[config.mk]
export PLATFORM = ihp-sg13g2
export DESIGN_NAME = control_unit
export DESIGN_NICKNAME = d
export VERILOG_FILES = /design/src/rtl/control_unit_pkg.sv /design/src/rtl/control_unit_mem_wait_ctr.sv /design/src/rtl/control_unit.sv
export SDC_FILE = /design/constraint.sdc
export NUM_CORES = 1
export LEC_CHECK = 0
export ABC_AREA = 1
export BUFFER_PORTS_ARGS = -buffer_cell sg13g2_buf_4
export CAP_MARGIN = 15
export CORE_MARGIN = 22
export CORE_UTILIZATION = 54
export CTS_CLUSTER_SIZE = 6
export DETAILED_ROUTE_END_ITERATION = 7
export PLACE_DENSITY = 0.88
export SYNTH_ARGS = -nofsm -noshare
export SYNTH_HDL_FRONTEND = slang
export SYNTH_SLANG_ARGS = --single-unit
[constraint.sdc]
create_clock -name clock -period 2.7 [get_ports clock]
set_input_delay 0.54 -clock clock [delete_from_list [all_inputs] [get_ports clock]]
set_output_delay 0.54 -clock clock [all_outputs]
set_load 0.03 [all_outputs]
[src/rtl/control_unit_pkg.sv]
// Shared definitions for the mini-CPU control sequencer: opcodes, FSM state
// encoding, instruction classes and the packed control word.
package cpu_defs;

  typedef logic [4:0] opcode_t;

  localparam opcode_t OP_LD   = 5'b00000;
  localparam opcode_t OP_LDI  = 5'b00001;
  localparam opcode_t OP_ST   = 5'b00010;
  localparam opcode_t OP_ADD  = 5'b00011;
  localparam opcode_t OP_ROL  = 5'b01011;
  localparam opcode_t OP_ADDI = 5'b01100;
  localparam opcode_t OP_ORI  = 5'b01110;
  localparam opcode_t OP_MUL  = 5'b01111;
  localparam opcode_t OP_DIV  = 5'b10000;
  localparam opcode_t OP_NEG  = 5'b10001;
  localparam opcode_t OP_NOT  = 5'b10010;
  localparam opcode_t OP_BR   = 5'b10011;
  localparam opcode_t OP_JR   = 5'b10100;
  localparam opcode_t OP_IN   = 5'b10110;
  localparam opcode_t OP_OUT  = 5'b10111;
  localparam opcode_t OP_MFHI = 5'b11000;
  localparam opcode_t OP_MFLO = 5'b11001;
  localparam opcode_t OP_NOP  = 5'b11010;
  localparam opcode_t OP_HALT = 5'b11011;

  localparam logic [3:0] S_RESET = 4'd0;
  localparam logic [3:0] S_T0    = 4'd1;
  localparam logic [3:0] S_T1    = 4'd2;
  localparam logic [3:0] S_T2    = 4'd3;
  localparam logic [3:0] S_T3    = 4'd4;
  localparam logic [3:0] S_T4    = 4'd5;
  localparam logic [3:0] S_T5    = 4'd6;
  localparam logic [3:0] S_T6    = 4'd7;
  localparam logic [3:0] S_T7    = 4'd8;
  localparam logic [3:0] S_HALT  = 4'd9;
  localparam logic [3:0] S_ILL   = 4'd10;

  typedef enum logic [2:0] {
    CLS_ALU, CLS_IMM, CLS_MEM, CLS_MULDIV, CLS_UNARY, CLS_BR, CLS_1CYC, CLS_ILL
  } cls_e;

  typedef struct packed {
    logic ir_load, read, write;
    logic gra, grb, grc, rin, rout, ba_out;
    logic hi_out, lo_out, zhigh_out, zlow_out, pc_out, mdr_out, inport_out, ram_out, c_out;
    logic hi_in, lo_in, zhigh_in, zlow_in, pc_in, mdr_in, outport_in, y_in, mar_in, inc_pc;
    logic run, illegal_op;
  } ctrl_t;

  // nop and halt are grouped with the single-cycle class; the sequencer
  // intercepts them by opcode before T3.
  function automatic cls_e classify(input opcode_t op);
    cls_e cls;
    case (op) inside
      OP_LD, OP_LDI, OP_ST:                    cls = CLS_MEM;
      [OP_ADD:OP_ROL]:                         cls = CLS_ALU;
      [OP_ADDI:OP_ORI]:                        cls = CLS_IMM;
      OP_MUL, OP_DIV:                          cls = CLS_MULDIV;
      OP_NEG, OP_NOT:                          cls = CLS_UNARY;
      OP_BR:                                   cls = CLS_BR;
      OP_JR, OP_IN, OP_OUT, OP_MFHI, OP_MFLO,
      OP_NOP, OP_HALT:                         cls = CLS_1CYC;
      default:                                 cls = CLS_ILL;
    endcase
    return cls;
  endfunction

endpackage

[src/rtl/control_unit_mem_wait_ctr.sv]
// Loadable 3-bit down-counter that stretches memory reads; done flags zero.
module mem_wait_ctr (
  input  logic       clk,
  input  logic       rst_n,
  input  logic       load,
  input  logic       dec,
  input  logic [2:0] value,
  output logic [2:0] count,
  output logic       done
);

  // NOTE: sequential state uses non-blocking assignments so every flop
  // samples its inputs from before the edge.
  always_ff @(posedge clk or negedge rst_n) begin
    if (!rst_n)
      count <= 3'd0;
    else if (load)
      count <= value;
    else if (dec && count != 3'd0)
      count <= count - 3'd1;
  end

  assign done = (count == 3'd0);

endmodule

[src/rtl/control_unit.sv]
// Multi-cycle Moore sequencer driving every control input of the mini-CPU
// data path; outputs decode only from registered state.
module control_unit
  import cpu_defs::*;
#(
  parameter int MEM_WAIT = 1,
  parameter int OPC_W    = 5
) (
  input  logic        clock,
  input  logic        clear,
  input  logic [31:0] irOut,
  input  logic        branchCompare,
  input  logic        stop,
  output logic        ir_load,
  output logic        Read,
  output logic        Write,
  output logic        Gra,
  output logic        Grb,
  output logic        Grc,
  output logic        Rin,
  output logic        Rout,
  output logic        BAOut,
  output logic        HIout,
  output logic        LOout,
  output logic        Zhighout,
  output logic        Zlowout,
  output logic        PCout,
  output logic        MDRout,
  output logic        InPortout,
  output logic        RAMout,
  output logic        Cout,
  output logic        HIin,
  output logic        LOin,
  output logic        Zhighin,
  output logic        Zlowin,
  output logic        PCin,
  output logic        MDRin,
  output logic        OutPortin,
  output logic        Yin,
  output logic        MARin,
  output logic        IncPC,
  output logic        run,
  output logic        illegal_op
);

  localparam logic [2:0] WAIT_LD = 3'(MEM_WAIT);

  logic [3:0] state, nxt;
  opcode_t    opc_q, ir_opc;
  cls_e       cls_q, ir_cls;
  logic       br_flag;
  logic       ctr_load, ctr_dec, wait_done;
  logic [2:0] wait_count;
  logic       is_ld;
  logic       unused_ir;
  ctrl_t      c;

  assign ir_opc    = opcode_t'(irOut[31 -: OPC_W]);
  assign ir_cls    = classify(ir_opc);
  assign unused_ir = ^irOut[31-OPC_W:0];
  assign is_ld     = (cls_q == CLS_MEM) && (opc_q == OP_LD);

  assign ctr_load = (state == S_T0) || (state == S_T5 && is_ld);
  assign ctr_dec  = (state == S_T1) || (state == S_T6 && is_ld);

  mem_wait_ctr u_wait (
    .clk   (clock),
    .rst_n (clear),
    .load  (ctr_load),
    .dec   (ctr_dec),
    .value (WAIT_LD),
    .count (wait_count),
    .done  (wait_done)
  );

  always_comb begin
    nxt = state;
    case (state)
      S_RESET: nxt = S_T0;
      S_T0:    nxt = S_T1;
      S_T1:    nxt = wait_done ? S_T2 : S_T1;
      S_T2: begin
        if (ir_opc == OP_NOP)        nxt = S_T0;
        else if (ir_opc == OP_HALT)  nxt = S_HALT;
        else if (ir_cls == CLS_ILL)  nxt = S_ILL;
        else                         nxt = S_T3;
      end
      S_T3:    nxt = (cls_q == CLS_1CYC) ? S_T0 : S_T4;
      S_T4:    nxt = (cls_q == CLS_UNARY) ? S_T0 : S_T5;
      S_T5: begin
        if (cls_q == CLS_ALU || cls_q == CLS_IMM)          nxt = S_T0;
        else if (cls_q == CLS_MEM && opc_q == OP_LDI)      nxt = S_T0;
        else                                               nxt = S_T6;
      end
      S_T6:    nxt = (is_ld) ? (wait_done ? S_T7 : S_T6) : S_T0;
      S_T7:    nxt = S_T0;
      S_ILL:   nxt = S_HALT;
      default: nxt = S_HALT;
    endcase
    // stop only takes effect between instructions
    if (nxt == S_T0 && stop)
      nxt = S_HALT;
  end

  always_ff @(posedge clock or negedge clear) begin
    if (!clear) begin
      state   <= S_RESET;
      opc_q   <= OP_LD;
      cls_q   <= CLS_ILL;
      br_flag <= 1'b0;
    end else begin
      state <= nxt;
      if (state == S_T2) begin
        opc_q <= ir_opc;
        cls_q <= ir_cls;
      end
      if (state == S_T3 && cls_q == CLS_BR)
        br_flag <= branchCompare;
    end
  end

  always_comb begin
    c = '0;  // NOTE: defaulting every field first keeps this block latch-free
    case (state)
      S_T0: begin c.pc_out = 1'b1; c.mar_in = 1'b1; c.inc_pc = 1'b1; c.zlow_in = 1'b1; end
      S_T1: begin
        c.zlow_out = 1'b1; c.read = 1'b1; c.mdr_in = 1'b1;
        c.pc_in    = (wait_count == WAIT_LD);
      end
      S_T2: begin c.mdr_out = 1'b1; c.ir_load = 1'b1; end
      S_T3: begin
        case (cls_q)
          CLS_ALU, CLS_IMM: begin c.grb = 1'b1; c.rout = 1'b1; c.y_in = 1'b1; end
          CLS_MEM:          begin c.grb = 1'b1; c.ba_out = 1'b1; c.y_in = 1'b1; end
          CLS_MULDIV:       begin c.gra = 1'b1; c.rout = 1'b1; c.y_in = 1'b1; end
          CLS_UNARY:        begin c.grb = 1'b1; c.rout = 1'b1; c.zlow_in = 1'b1; end
          CLS_BR:           begin c.gra = 1'b1; c.rout = 1'b1; end
          CLS_1CYC: begin
            case (opc_q)
              OP_JR:   begin c.gra = 1'b1; c.rout = 1'b1; c.pc_in = 1'b1; end
              OP_IN:   begin c.inport_out = 1'b1; c.gra = 1'b1; c.rin = 1'b1; end
              OP_OUT:  begin c.gra = 1'b1; c.rout = 1'b1; c.outport_in = 1'b1; end
              OP_MFHI: begin c.hi_out = 1'b1; c.gra = 1'b1; c.rin = 1'b1; end
              OP_MFLO: begin c.lo_out = 1'b1; c.gra = 1'b1; c.rin = 1'b1; end
              default: ;
            endcase
          end
          default: ;
        endcase
      end
      S_T4: begin
        case (cls_q)
          CLS_ALU:          begin c.grc = 1'b1; c.rout = 1'b1; c.zlow_in = 1'b1; end
          CLS_IMM, CLS_MEM: begin c.c_out = 1'b1; c.zlow_in = 1'b1; end
          CLS_MULDIV: begin
            c.grb = 1'b1; c.rout = 1'b1; c.zhigh_in = 1'b1; c.zlow_in = 1'b1;
          end
          CLS_UNARY:        begin c.zlow_out = 1'b1; c.gra = 1'b1; c.rin = 1'b1; end
          CLS_BR:           begin c.pc_out = 1'b1; c.y_in = 1'b1; end
          default: ;
        endcase
      end
      S_T5: begin
        case (cls_q)
          CLS_ALU, CLS_IMM: begin c.zlow_out = 1'b1; c.gra = 1'b1; c.rin = 1'b1; end
          CLS_MEM: begin
            c.zlow_out = 1'b1;
            if (opc_q == OP_LDI) begin c.gra = 1'b1; c.rin = 1'b1; end
            else                 c.mar_in = 1'b1;
          end
          CLS_MULDIV:       begin c.zlow_out = 1'b1; c.lo_in = 1'b1; end
          CLS_BR:           begin c.c_out = 1'b1; c.zlow_in = 1'b1; end
          default: ;
        endcase
      end
      S_T6: begin
        case (cls_q)
          CLS_MEM: begin
            if (opc_q == OP_LD) begin c.read = 1'b1; c.mdr_in = 1'b1; end
            else begin c.gra = 1'b1; c.rout = 1'b1; c.write = 1'b1; end
          end
          CLS_MULDIV: begin c.zhigh_out = 1'b1; c.hi_in = 1'b1; end
          CLS_BR:     begin c.zlow_out = br_flag; c.pc_in = br_flag; end
          default: ;
        endcase
      end
      S_T7:  begin c.mdr_out = 1'b1; c.gra = 1'b1; c.rin = 1'b1; end
      S_ILL: c.illegal_op = 1'b1;
      default: ;
    endcase
    c.run = (state != S_RESET) && (state != S_HALT);
  end

  assign ir_load    = c.ir_load;
  assign Read       = c.read;
  assign Write      = c.write;
  assign Gra        = c.gra;
  assign Grb        = c.grb;
  assign Grc        = c.grc;
  assign Rin        = c.rin;
  assign Rout       = c.rout;
  assign BAOut      = c.ba_out;
  assign HIout      = c.hi_out;
  assign LOout      = c.lo_out;
  assign Zhighout   = c.zhigh_out;
  assign Zlowout    = c.zlow_out;
  assign PCout      = c.pc_out;
  assign MDRout     = c.mdr_out;
  assign InPortout  = c.inport_out;
  assign RAMout     = c.ram_out;
  assign Cout       = c.c_out;
  assign HIin       = c.hi_in;
  assign LOin       = c.lo_in;
  assign Zhighin    = c.zhigh_in;
  assign Zlowin     = c.zlow_in;
  assign PCin       = c.pc_in;
  assign MDRin      = c.mdr_in;
  assign OutPortin  = c.outport_in;
  assign Yin        = c.y_in;
  assign MARin      = c.mar_in;
  assign IncPC      = c.inc_pc;
  assign run        = c.run;
  assign illegal_op = c.illegal_op;

endmodule

* Word level (Yosys, flattened, before mapping) *
Cells that the tools add are included.

operators by class
  bitwise gates (word level) = 0
  divide/modulo/power cells = 0
  multiply operators = 0
  equal/unequal tests = 39
  reductions and logical operators = 37
  order comparisons = 4
  multiplexer cells = 81
  shifts and indexed selects = 0
  add/sub/neg operators = 1

operator list
  kind                                                             number
  equality test 5 bit (second input constant)                      16
  2-to-1 mux 1 bit                                                 42
  2-to-1 mux 3 bit                                                 14
  case mux 4 bit (8 select lines)                                  1
  2-to-1 mux 4 bit                                                 6
  case mux 1 bit (2 select lines)                                  10
  OR reduction 2 bit                                               9
  equality test 4 x 3 -> 1 bit (second input constant)             4
  equality test 3 bit (second input constant)                      4
  case mux 1 bit (4 select lines)                                  3
  equality test 5 x 1 -> 1 bit (second input constant)             2
  less-or-equal comparator 5 x 4 -> 1 bit (second input constant)  2
  logical AND 1 bit                                                10
  zero test 5 bit                                                  2
  OR reduction 5 bit                                               2
  equality test 4 x 1 -> 1 bit (second input constant)             2
  equality test 4 x 2 -> 1 bit (second input constant)             2
  equality test 4 bit (second input constant)                      2
  OR reduction 4 bit                                               2
  OR reduction 7 bit                                               1
  equality test 3 x 1 -> 1 bit (second input constant)             2
  equality test 3 x 2 -> 1 bit (second input constant)             2
  zero test 3 bit                                                  2
  case mux 1 bit (3 select lines)                                  2
  other kinds (14)                                                 18

word-level totals
  register bits after elaboration = 16
  RAM bits = 0
  memory bits (read-only) = 0
  memories = 0
  bits in latches = 0

* Longest topological paths before layout *
Gate-level depths: netlist of the first run.

  depth in word-level cells = 17
  mapped depth = 11
  mapped depth without buffers = 11

* Hierarchy *
From an unflattened synthesis of the first run, not the netlist that was laid out.

unflattened totals
  cell total of the unflattened synthesis = 241
  area, all modules = 2,627.2 µm²

modules (own cells, without submodules)
  module        seq. area each (µm²)  cells each  times used  area an instance (µm²)
  control_unit  636.9                 214         1           2,278.8
  mem_wait_ctr  147.0                 27          1           348.4

* Least setup slack after synthesis of the first run *
Ideal clock, no wire load.

  path type = register to output
  from = register state[2]
  to = output Rout
  data required time = 2,160 ps
  stages on the path, launching flop included = 9
  path buffers = 0
  arrival = 1,010 ps
  slack = 1,150 ps
  cell sequence = dfrbpq_1 -> inv_4 -> nor2_2 -> nand2_2 -> inv_1 -> nand2_1 -> nor2_1 -> nor3_1 -> nand2_1

between the ends
  longest elaborated chain between the ends = 2
  elaborated cells on any way between the ends = 4
  classes of those cells = 3 x eq/ne; 1 x mux

RTL lines
  what                                 RTL line             text
  start: declaration                   control_unit.sv:48   logic [3:0] state, nxt;
  start signal: assignment             control_unit.sv:112  state <= nxt;
  equality test 4 x 3 -> 1 bit         control_unit.sv:124  case (state)
  case mux 1 bit (3 select lines) (*)  control_unit.sv:124
  end: declaration                     control_unit.sv:21   output logic Rout,

Mark *: on every way between the ends. The rest lies on a longest branch, timed or not.

* Worst setup path in the final report of the first run *
  from = register state[2]
  to = output MARin

between the ends
  longest elaborated chain between the ends = 2
  elaborated cells on any way between the ends = 3
  classes of those cells = 2 x eq/ne; 1 x mux

RTL lines
  what                                                                                 RTL line             text
  equality test 4 x 3 -> 1 bit / equality test 4 x 1 -> 1 bit (equally long branches)  control_unit.sv:124
  case mux 1 bit (2 select lines) (*)                                                  control_unit.sv:124
  end: declaration                                                                     control_unit.sv:40   output logic MARin,

Marked as above.

==> results of run 1 <==
cells in the final DEF (no fill, tap or decap), types with 3 or more instances in the layout:
cell / n
nor2_2: 11
nor3_1: 8
nand2b_2: 3
nand2_2: 12
a21oi_1: 9
o21ai_1: 14
dfrbpq_1: 16
inv_1: 28
nand3_1: 14
buf_2: 5
buf_4: 37
nand2_1: 51
nor2b_1: 4
inv_2: 5
buf_1: 3
nor2_1: 30
metal layers:
metal	global-route usage [%]	wire length, um
Metal2	16.5	2650
Metal3	10.0	2510
Metal4	0.116	245
Metal5	0	0
power by group through the flow:
stage          combinational [W]  sequential [W]  clock [W]
2_1_floorplan          0.0000145        0.000309          0
3_3_place_gp           0.0000281        0.000309          0
3_5_place_dp           0.0000286        0.000309          0
4_1_cts                0.0000287        0.000305  0.0000912
5_1_grt                0.0000334        0.000305   0.000101
6_report               0.0000288        0.000305  0.0000885
sequential cells by signal, summed over array words and instances (netlist names):
| register | count |
|---|---|
| br_flag | 1 |
| state | 4 |
| opc_q | 5 |
| u_wait.count | 3 |
| cls_q | 3 |
worst max path at each step:
stage	slack [ps]	startpoint	end
6_report	930	state[2]$_DFF_PN0_	MARin
5_1_grt	780	cls_q[2]$_DFFE_PN1P_	Gra
2_1_floorplan	1150	state[2]$_DFF_PN0_	Rout
3_3_place_gp	1170	cls_q[0]$_DFFE_PN1P_	Gra
3_5_place_dp	1150	state[2]$_DFF_PN0_	MARin
4_1_cts	930	state[2]$_DFF_PN0_	MARin
worst reg2reg max path, stage delays in order, from the launching register on:
cell	delay, ps
dfrbpq_1	270
nand3_1	250
nor2_2	130
nand2_2	70
nor2_1	70
nor2_1	50
nand2_1	70
nor2_2	50
nand2_2	40
nand2_2	30
layout make-up:
type	instances	area, um2	share of cell area, %
Inverter	35	218	7.03
Tie cell	1	7.26	0.234
Clock buffer	5	45.4	1.46
Timing Repair Buffer	40	559	18.0
Multi-Input combinational cell	169	1480	47.9
Sequential cell	16	784	25.3
cells by family (layout without fill, tap and decap cells):
logic type / after synthesis / count (layout) / synth area share [%]
flip-flops: 16 / 16 / 31.1
AND/OR/NAND/NOR: 142 / 142 / 48.1
buffers and inverters: 39 / 80 / 9.78
AO/OA/AOI/OAI: 25 / 25 / 9.28
multiplexers: 2 / 2 / 1.44
other: 1 / 1 / 0.288
per-stage QoR:
stage / hold slack [ps] / power [W] / setup slack (ps) / cells / utilization [%]
after global routing: 340 / 0.000439 / 778 / 266 / 70.7
after CTS: 313 / 0.000425 / 930 / 266 / 70.7
after detailed placement: 298 / 0.000338 / 1150 / 261 / 69.7
final: 314 / 0.000422 / 927 / 266 / 70.7
after global placement: 297 / 0.000337 / 1170 / 261 / 69.7
after floorplan: 280 / 0.000323 / 1150 / 225 / -
==> results.toml, run 1 <==
[cts]
clock_latency_ps = 180
cts_buffers = 5
hold_buffers = 0
htree_num_levels = 2
clock_sinks = 16
cts_buffer_depth = 2
cts_root_buf = "buf_2"
cts_setup_buffers = 0
cts_tree = "done"
post_cts_resized = 0
clk_pin_slew_ps = 50

[pwr]
peakVddDrop_mv = 1.93
comb_power_share_pct = 6.8
p_leak_nw = 99.2
pwr-share-seq_pct = 72.2
switching_share_pct = 16.8
clkPwrFrac_pct = 20.9
power.density_mw_per_mm2 = 136
internal_power_w = 0.000351
p_switching_w = 0.0000708

[sta]
setup-tns-final_ps = 0
maxSlewViolCount = 0
min_period_ps = 1770
drv_fanout = 0
fin_crit_sh_pct = 65.7
worst_pin_slew_ps = 375
finalHoldViolations = 0
final.setup_skew_ps = 5.58
fmax_ghz = 0.564
slew_headroom_pct = 85.1
rsz0062_at_grt = "no"
finalSetupViolCount = 0

[synthesis]
ys_seq_area_share_pct = 31.1
yosys_warnings = 1
synthDistinctLibCells = 26
synth_top_cell_by_area = "dfrbpq_1"
synthTopCellsByCount = "51 x nand2_1, 30 x nor2_1, 28 x inv_1, 16 x dfrbpq_1"
synth_ff_type = "dfrbpq_1"
avgSynthCellArea_um2 = 11.2
synth_top_area_share_pct = 31.1
syn_area_mm2 = 0.00252
syn_inst = 225
synth.area.top_cells = "dfrbpq_1 31%, nand2_1 15%, nor2_1 8.6%"
synth.most_common_cell = "nand2_1"
synth_nets = 261
synth-seq-cells = 16

[critical_path]
path_depth = 9
crit_arrival_ps = 1230
cp_max_fo = 5
r2r_end = "state[3]$_DFF_PN0_"
end_kind = "primary output"
reg2reg_depth = 9
r2r_start = "cls_q[0]$_DFFE_PN1P_"
critPathBufInv = 4
crit_slowest_cell = "dfrbpq_1"
critPathMaxStageDelay_ps = 220
crit_family = "simple AND/OR/NAND/NOR gates"
worstPathRequired_ps = 2160
worst-r2r-setup-slack_ps = 1560
worstSetupStartpointType = "flip-flop"
cp_cell_sequence = "inv_4 > nor2_2 > inv_1 > nor2_2 > inv_1 > nor2_1 > nand4_1 > nand2_1 > buf_4"
worstSetupPathType = "reg -> out"

[detailed_routing]
wl_per_cell_um = 20.3
firstDrtPassIters = 4
ant_nets = 0
totalWireLength_um = 5400
drc_errors = 0
first_iter_violations = 148
num_vias = 1490
post_drt_via_cell_ratio = 5.60

[run_status]
status = "complete, no violations"

[final_layout]
syn2layout_area_growth_pct = 22.8
nFillCells = 236
post-route-cell-area_mm2 = 0.00310
num-nets-final = 304
antenna_cells = 0
drive_gt1_share_pct = 28.6

[run]
drv_cap = 0

[floorplan]
initial_core_util_pct = 57.6
die_w_um = 112
core_area_mm2 = 0.00438
fp-row-count = 17
die_area_mm2 = 0.0126
tapCellCount = 0
die_h_um = 112
ios = 66

[global_route]
antenna_found_initial = 0
overflow = 0
grt_max_degree = 9
grt_pass1_vias = 1511
grt_pass1_wl_um = 9010
grt_usage_pct = 6.45

[hold_path]
hold_end = "u_wait.count[2]$_DFFE_PN0P_"
hp-class = "reg -> reg"
min_delay_path_depth = 2
min_from = "u_wait.count[2]$_DFFE_PN0P_"

[place]
postPlaceCellArea_mm2 = 0.00305
placement.io_buffers = 37
place.gp.congestion = 0.527
dp_hpwl_um = 4520
Power figures use the tool's default switching activity.
==> inputs of run 2 (changes only) <==
CORE_UTILIZATION = 45   (was 54)
PLACE_DENSITY = 0.78   (was 0.88)
clock period = 1.5 ns   (was 2.7 ns; I/O delays follow)
==> run 2 against run 1 <==
Flip-flop and latch count stayed put. Sequential power grew 81%. Die area grew 12%. Combinational power increased by 87%. Clock power up 140%. Global-route usage is 0.67 points lower. First-iteration DRC count is 10% lower. Utilization down 8.3 points. Critical path depth is the same. Hold slack worse by 18 ps. Non-clock buffer count is 22 higher. Total power increased by 94%. Critical path type unchanged. Largest cell class unchanged.
==> results.toml, run 2 (same netlist as run 1, synthesis figures left out) <==
[sta]
min_period_ps = 1430
rsz0062_at_grt = "yes"
setup_ws_ps = 69.6
fin_crit_sh_pct = 95.4
slew_headroom_pct = 86.8
setup-tns-final_ps = 0
finalHoldViolations = 0
holdWs_ps = 296
drv_fanout = 0
final.setup_skew_ps = 2.03
worst_pin_slew_ps = 331
maxSlewViolCount = 0
finalSetupViolCount = 0
fmax_ghz = 0.699

[final_layout]
final_cell_mix = "50 x nand2_1, 42 x buf_4, 27 x inv_1, 27 x nor2_1, 24 x buf_1"
stdcell_count = 288
drive_gt1_share_pct = 31.6
largestRegisters = "opc_q (5), state (4)"
layout_commonest_cell = "nand2_1"
syn2layout_area_growth_pct = 32.2
fin_util_pct = 62.4
largest_reg_flops = 5
max_flop_register = "opc_q"
antenna_cells = 0
num-nets-final = 326

[cts]
clock_latency_ps = 180
htree_num_levels = 2
cts_buffers = 5
cts_buffer_depth = 2
clk_pin_slew_ps = 30
cts_root_buf = "buf_4"
clock_sinks = 16
hold_buffers = 0
cts_tree = "done"

[detailed_routing]
drc_errors = 0
ant_nets = 0
first_iter_violations = 133
num_vias = 1551
firstDrtPassIters = 4
totalWireLength_um = 5700
post_drt_via_cell_ratio = 5.39
wl_per_cell_um = 19.8

[pwr]
power.density_mw_per_mm2 = 245
p_switching_w = 0.000125
pwr-share-seq_pct = 67.5
clkPwrFrac_pct = 25.9
p_leak_nw = 141
internal_power_w = 0.000693
switching_share_pct = 15.3
peakVddDrop_mv = 2.52
comb_power_share_pct = 6.6

[hold_path]
min_delay_path_depth = 3
hp-class = "in -> reg"

[global_route]
overflow = 0
grt.metal4_usage_pct = 0.407
grt_pass1_wl_um = 8910
grt_usage_pct = 5.77
grt_pass1_vias = 1477
top_usage_layer = "Metal2"
grt_max_degree = 9
grtUsagemetal3_pct = 8.76
grtUsagemetal2_pct = 14.7
antenna_found_initial = 0

[floorplan]
die_area_mm2 = 0.0141
tapCellCount = 0
die_w_um = 119
ios = 66
core_area_mm2 = 0.00534
initial_core_util_pct = 47.2
die_h_um = 119
fp-row-count = 19

[place]
place_inst = 262
placement.io_buffers = 37
place_ws_ps = 178
dp_hpwl_um = 4620
place.gp.congestion = 0.516

[critical_path]
cp_max_fo = 5
cp_cell_sequence = "inv_4 > nor2_2 > nand2_2 > nor2_2 > buf_1 > buf_1 > nand2_1 > nand3_1 > buf_4"
worstSetupPathType = "reg -> out"
worstSetupStartpointType = "flip-flop"
end_kind = "primary output"
critPathMaxStageDelay_ps = 200
crit_arrival_ps = 1130
reg2reg_depth = 9
crit_slowest_cell = "dfrbpq_2"
worstPathRequired_ps = 1200
worst-r2r-setup-slack_ps = 360

[run]
drv_cap = 0

[run_status]
status = "complete, no violations"
[run 2: cell count changes in the layout (fill, tap and decap cells not counted), sizes merged]
cell / delta
buf: +22
[run 2: cell type report]
| cell class | instances | area [um2] |
|---|---|---|
| fill | 321 | 2010 |
| timing repair buffer | 62 | 720 |
| clock buffer | 5 | 72.6 |
| sequential | 16 | 795 |
| tie | 1 | 7.26 |
| multi-input combinational | 169 | 1520 |
| inverter | 35 | 223 |
[run 2: final timing paths]
kind,to,from
max in group asynchronous,state[3]$_DFF_PN0_,clear
worst max register to register,u_wait.count[1]$_DFFE_PN0P_,state[2]$_DFF_PN0_
worst min-delay path,opc_q[3]$_DFFE_PN0P_,irOut[30]
worst min register to register,u_wait.count[2]$_DFFE_PN0P_,u_wait.count[2]$_DFFE_PN0P_
worst max-delay path,PCin,state[2]$_DFF_PN0_
min in group asynchronous,cls_q[1]$_DFFE_PN1P_,clear
[run 2: per-stage QoR]
stage | power, W | area [um2]
after floorplan | 0.000582 | 2520
after global placement | 0.000607 | 3060
after detailed placement | 0.000608 | 3060
after CTS | 0.000821 | 3150
after global routing | 0.000850 | 3330
final | 0.000818 | 3330
[run 2: power groups by stage]
stage	clock [W]	sequential [W]	combinational (W)
finish	0.000212	0.000553	0.0000539
floorplan	0	0.000556	0.0000261
detailed placement	0	0.000556	0.0000518
global placement	0	0.000556	0.0000510
CTS	0.000218	0.000551	0.0000519
global route	0.000237	0.000552	0.0000608
[run 2: repair_timing]
action,in CTS,in global routing
pin swaps,3,11
gates resized for setup,1,15
endpoints found under the hold margin,0,0
setup endpoints to repair,3,10
setup buffers,2,19
[run 2: metal layers]
layer / up-vias / wire length, um
Metal4: 0 / 208
Metal5: - / 0
Metal1: 842 / -
Metal3: 28 / 2520
Metal2: 681 / 2970
[run 2: worst max-delay path, delay by kind of cell, from the launching register on]
family / cells / cell delay, ps
and+or+nand+nor: 5 / 450
buffers and inverters: 4 / 310
DFF: 1 / 200
==> inputs of run 3 (changes only) <==
CORE_UTILIZATION = 46   (was 45)
CTS_BUF_LIST = sg13g2_buf_4   (was default)
PLACE_DENSITY = 0.8   (was 0.78)
SLEW_MARGIN = 15   (was default)
==> run 3 against run 2 <==
Die area shrank 1.4%. Sequential share of layout area grew 0.42 points. Wire length is 2.5% lower. Utilization shrank 0.96 points. Clock power is 2% higher. First-iteration DRC count down 33%. Register-to-register slack about the same. Combinational power decreased by 3%. Via count fell by 1.7%. Worst setup slack improved by 9.8 ps.
==> results.toml, run 3 (same netlist as run 1, synthesis figures left out) <==
[global_route]
grt_pass1_wl_um = 8730
grt_max_degree = 9
grt_pass1_vias = 1477
antenna_found_initial = 0
overflow = 0
grt_usage_pct = 5.74

[detailed_routing]
drc_errors = 0
post_drt_via_cell_ratio = 5.44
firstDrtPassIters = 4
num_vias = 1524
ant_nets = 0
first_iter_violations = 89
wl_per_cell_um = 19.8
totalWireLength_um = 5560

[sta]
finalHoldViolations = 0
worst_pin_slew_ps = 356
final.setup_skew_ps = 3.03
setup_ws_ps = 79.5
min_period_ps = 1420
setup-tns-final_ps = 0
finalSetupViolCount = 0
fmax_ghz = 0.704
maxSlewViolCount = 0
fin_crit_sh_pct = 94.7
rsz0062_at_grt = "yes"
slew_headroom_pct = 85.8
drv_fanout = 0

[floorplan]
die_h_um = 118
initial_core_util_pct = 47.5
ios = 66
fp-row-count = 19
tapCellCount = 0
die_area_mm2 = 0.0139
core_area_mm2 = 0.00531
die_w_um = 118

[hold_path]
min_delay_path_depth = 3
hp-class = "in -> reg"

[final_layout]
num-nets-final = 318
seq_area_um2 = 791
max_flop_register = "opc_q"
fin_util_pct = 61.4
nFillCells = 311
antenna_cells = 0
final_cell_mix = "50 x nand2_1, 42 x buf_4, 28 x inv_1, 28 x nor2_1, 17 x buf_1"
drive_gt1_share_pct = 30.7
layout_commonest_cell = "nand2_1"
stdcell_count = 280
syn2layout_area_growth_pct = 29.4
post-route-cell-area_mm2 = 0.00326
largestRegisters = "opc_q (5), state (4)"
largest_reg_flops = 5
multiInputGateArea_mm2 = 0.00151

[place]
postPlaceCellArea_mm2 = 0.00306
place.gp.congestion = 0.545
place_inst = 262
dp_hpwl_um = 4470
place_ws_ps = 192
placement.io_buffers = 37

[cts]
cts_tree = "done"
clock_latency_ps = 180
cts_root_buf = "buf_4"
hold_buffers = 0
clk_pin_slew_ps = 40
cts_buffer_depth = 2
cts_buffers = 5
clock_sinks = 16
htree_num_levels = 2

[critical_path]
crit_slowest_cell = "dfrbpq_2"
critPathBufInv = 4
crit_path_frequent_cell = "nor2_2"
cp_cell_sequence = "inv_4 > nor2_2 > inv_1 > nor2_2 > inv_1 > nor2_2 > nand4_1 > nand2_1 > buf_4"
path_depth = 9
end_kind = "primary output"
worstPathRequired_ps = 1200
cp_max_fo = 5
worstSetupStartpointType = "flip-flop"
reg2reg_depth = 11
crit_family = "simple AND/OR/NAND/NOR gates"
worstSetupPathType = "reg -> out"
critPathMaxStageDelay_ps = 200
crit_arrival_ps = 1120

[pwr]
power.density_mw_per_mm2 = 252
p_leak_nw = 146
peakVddDrop_mv = 4.59

[run_status]
status = "complete, no violations"

[run]
drv_cap = 0
-- run 3: cell count changes in the layout (fill, tap and decap cells not counted), sizes merged --
cell	previous run	this run
buf	67	59
-- run 3: repair_timing --
action | CTS | global route
setup endpoints to repair | 1 | 9
pin swaps | 2 | 12
gates cloned | 0 | 0
setup buffers | 1 | 12
resized for setup | 3 | 7
-- run 3: worst paths after layout --
kind / slack (ps) / to / startpoint
max: 80 / MARin / state[2]$_DFF_PN0_
min: 290 / opc_q[3]$_DFFE_PN0P_ / irOut[30]
max reg2reg: 370 / state[3]$_DFF_PN0_ / state[2]$_DFF_PN0_
min reg2reg: 320 / u_wait.count[2]$_DFFE_PN0P_ / u_wait.count[2]$_DFFE_PN0P_
max in group asynchronous: 890 / br_flag$_DFFE_PN0P_ / clear
min in group asynchronous: 320 / opc_q[2]$_DFFE_PN0P_ / clear
-- run 3: final cells by class --
type                            count  share of cell area [%]
Sequential cell                    16                    24.2
Inverter                           35                    6.67
Tie cell                            1                   0.222
Timing Repair Buffer               54                    20.2
Clock buffer                        5                    2.22
Multi-Input combinational cell    169                    46.4
-- run 3: report_power, final --
| part | switching (W) | internal, W |
|---|---|---|
| Combinational | 0.0000310 | 0.0000211 |
| Clock | 0.0000952 | 0.000122 |
| Sequential | 0.00000329 | 0.000549 |
| Total | 0.000130 | 0.000692 |
-- run 3: worst min-delay path, stage by stage --
cell,delay [ps]
buf_4,70
nand2_1,40
o21ai_1,40
-- run 3: routing by layer --
metal / vias to the layer above / track usage, % / wire length [um]
Metal3: 32 / 9.01 / 2410
Metal4: 0 / 0 / 168
Metal2: 667 / 14.6 / 2980
Metal1: 825 / - / -
Metal5: - / 0 / 0
-- run 3: through the flow --
| stage | hold WS (ps) | power, W |
|---|---|---|
| floorplan | 280 | 0.000582 |
| global placement | 297 | 0.000607 |
| detailed placement | 297 | 0.000608 |
| CTS | 286 | 0.000825 |
| global route | 294 | 0.000852 |
| finish | 293 | 0.000822 |
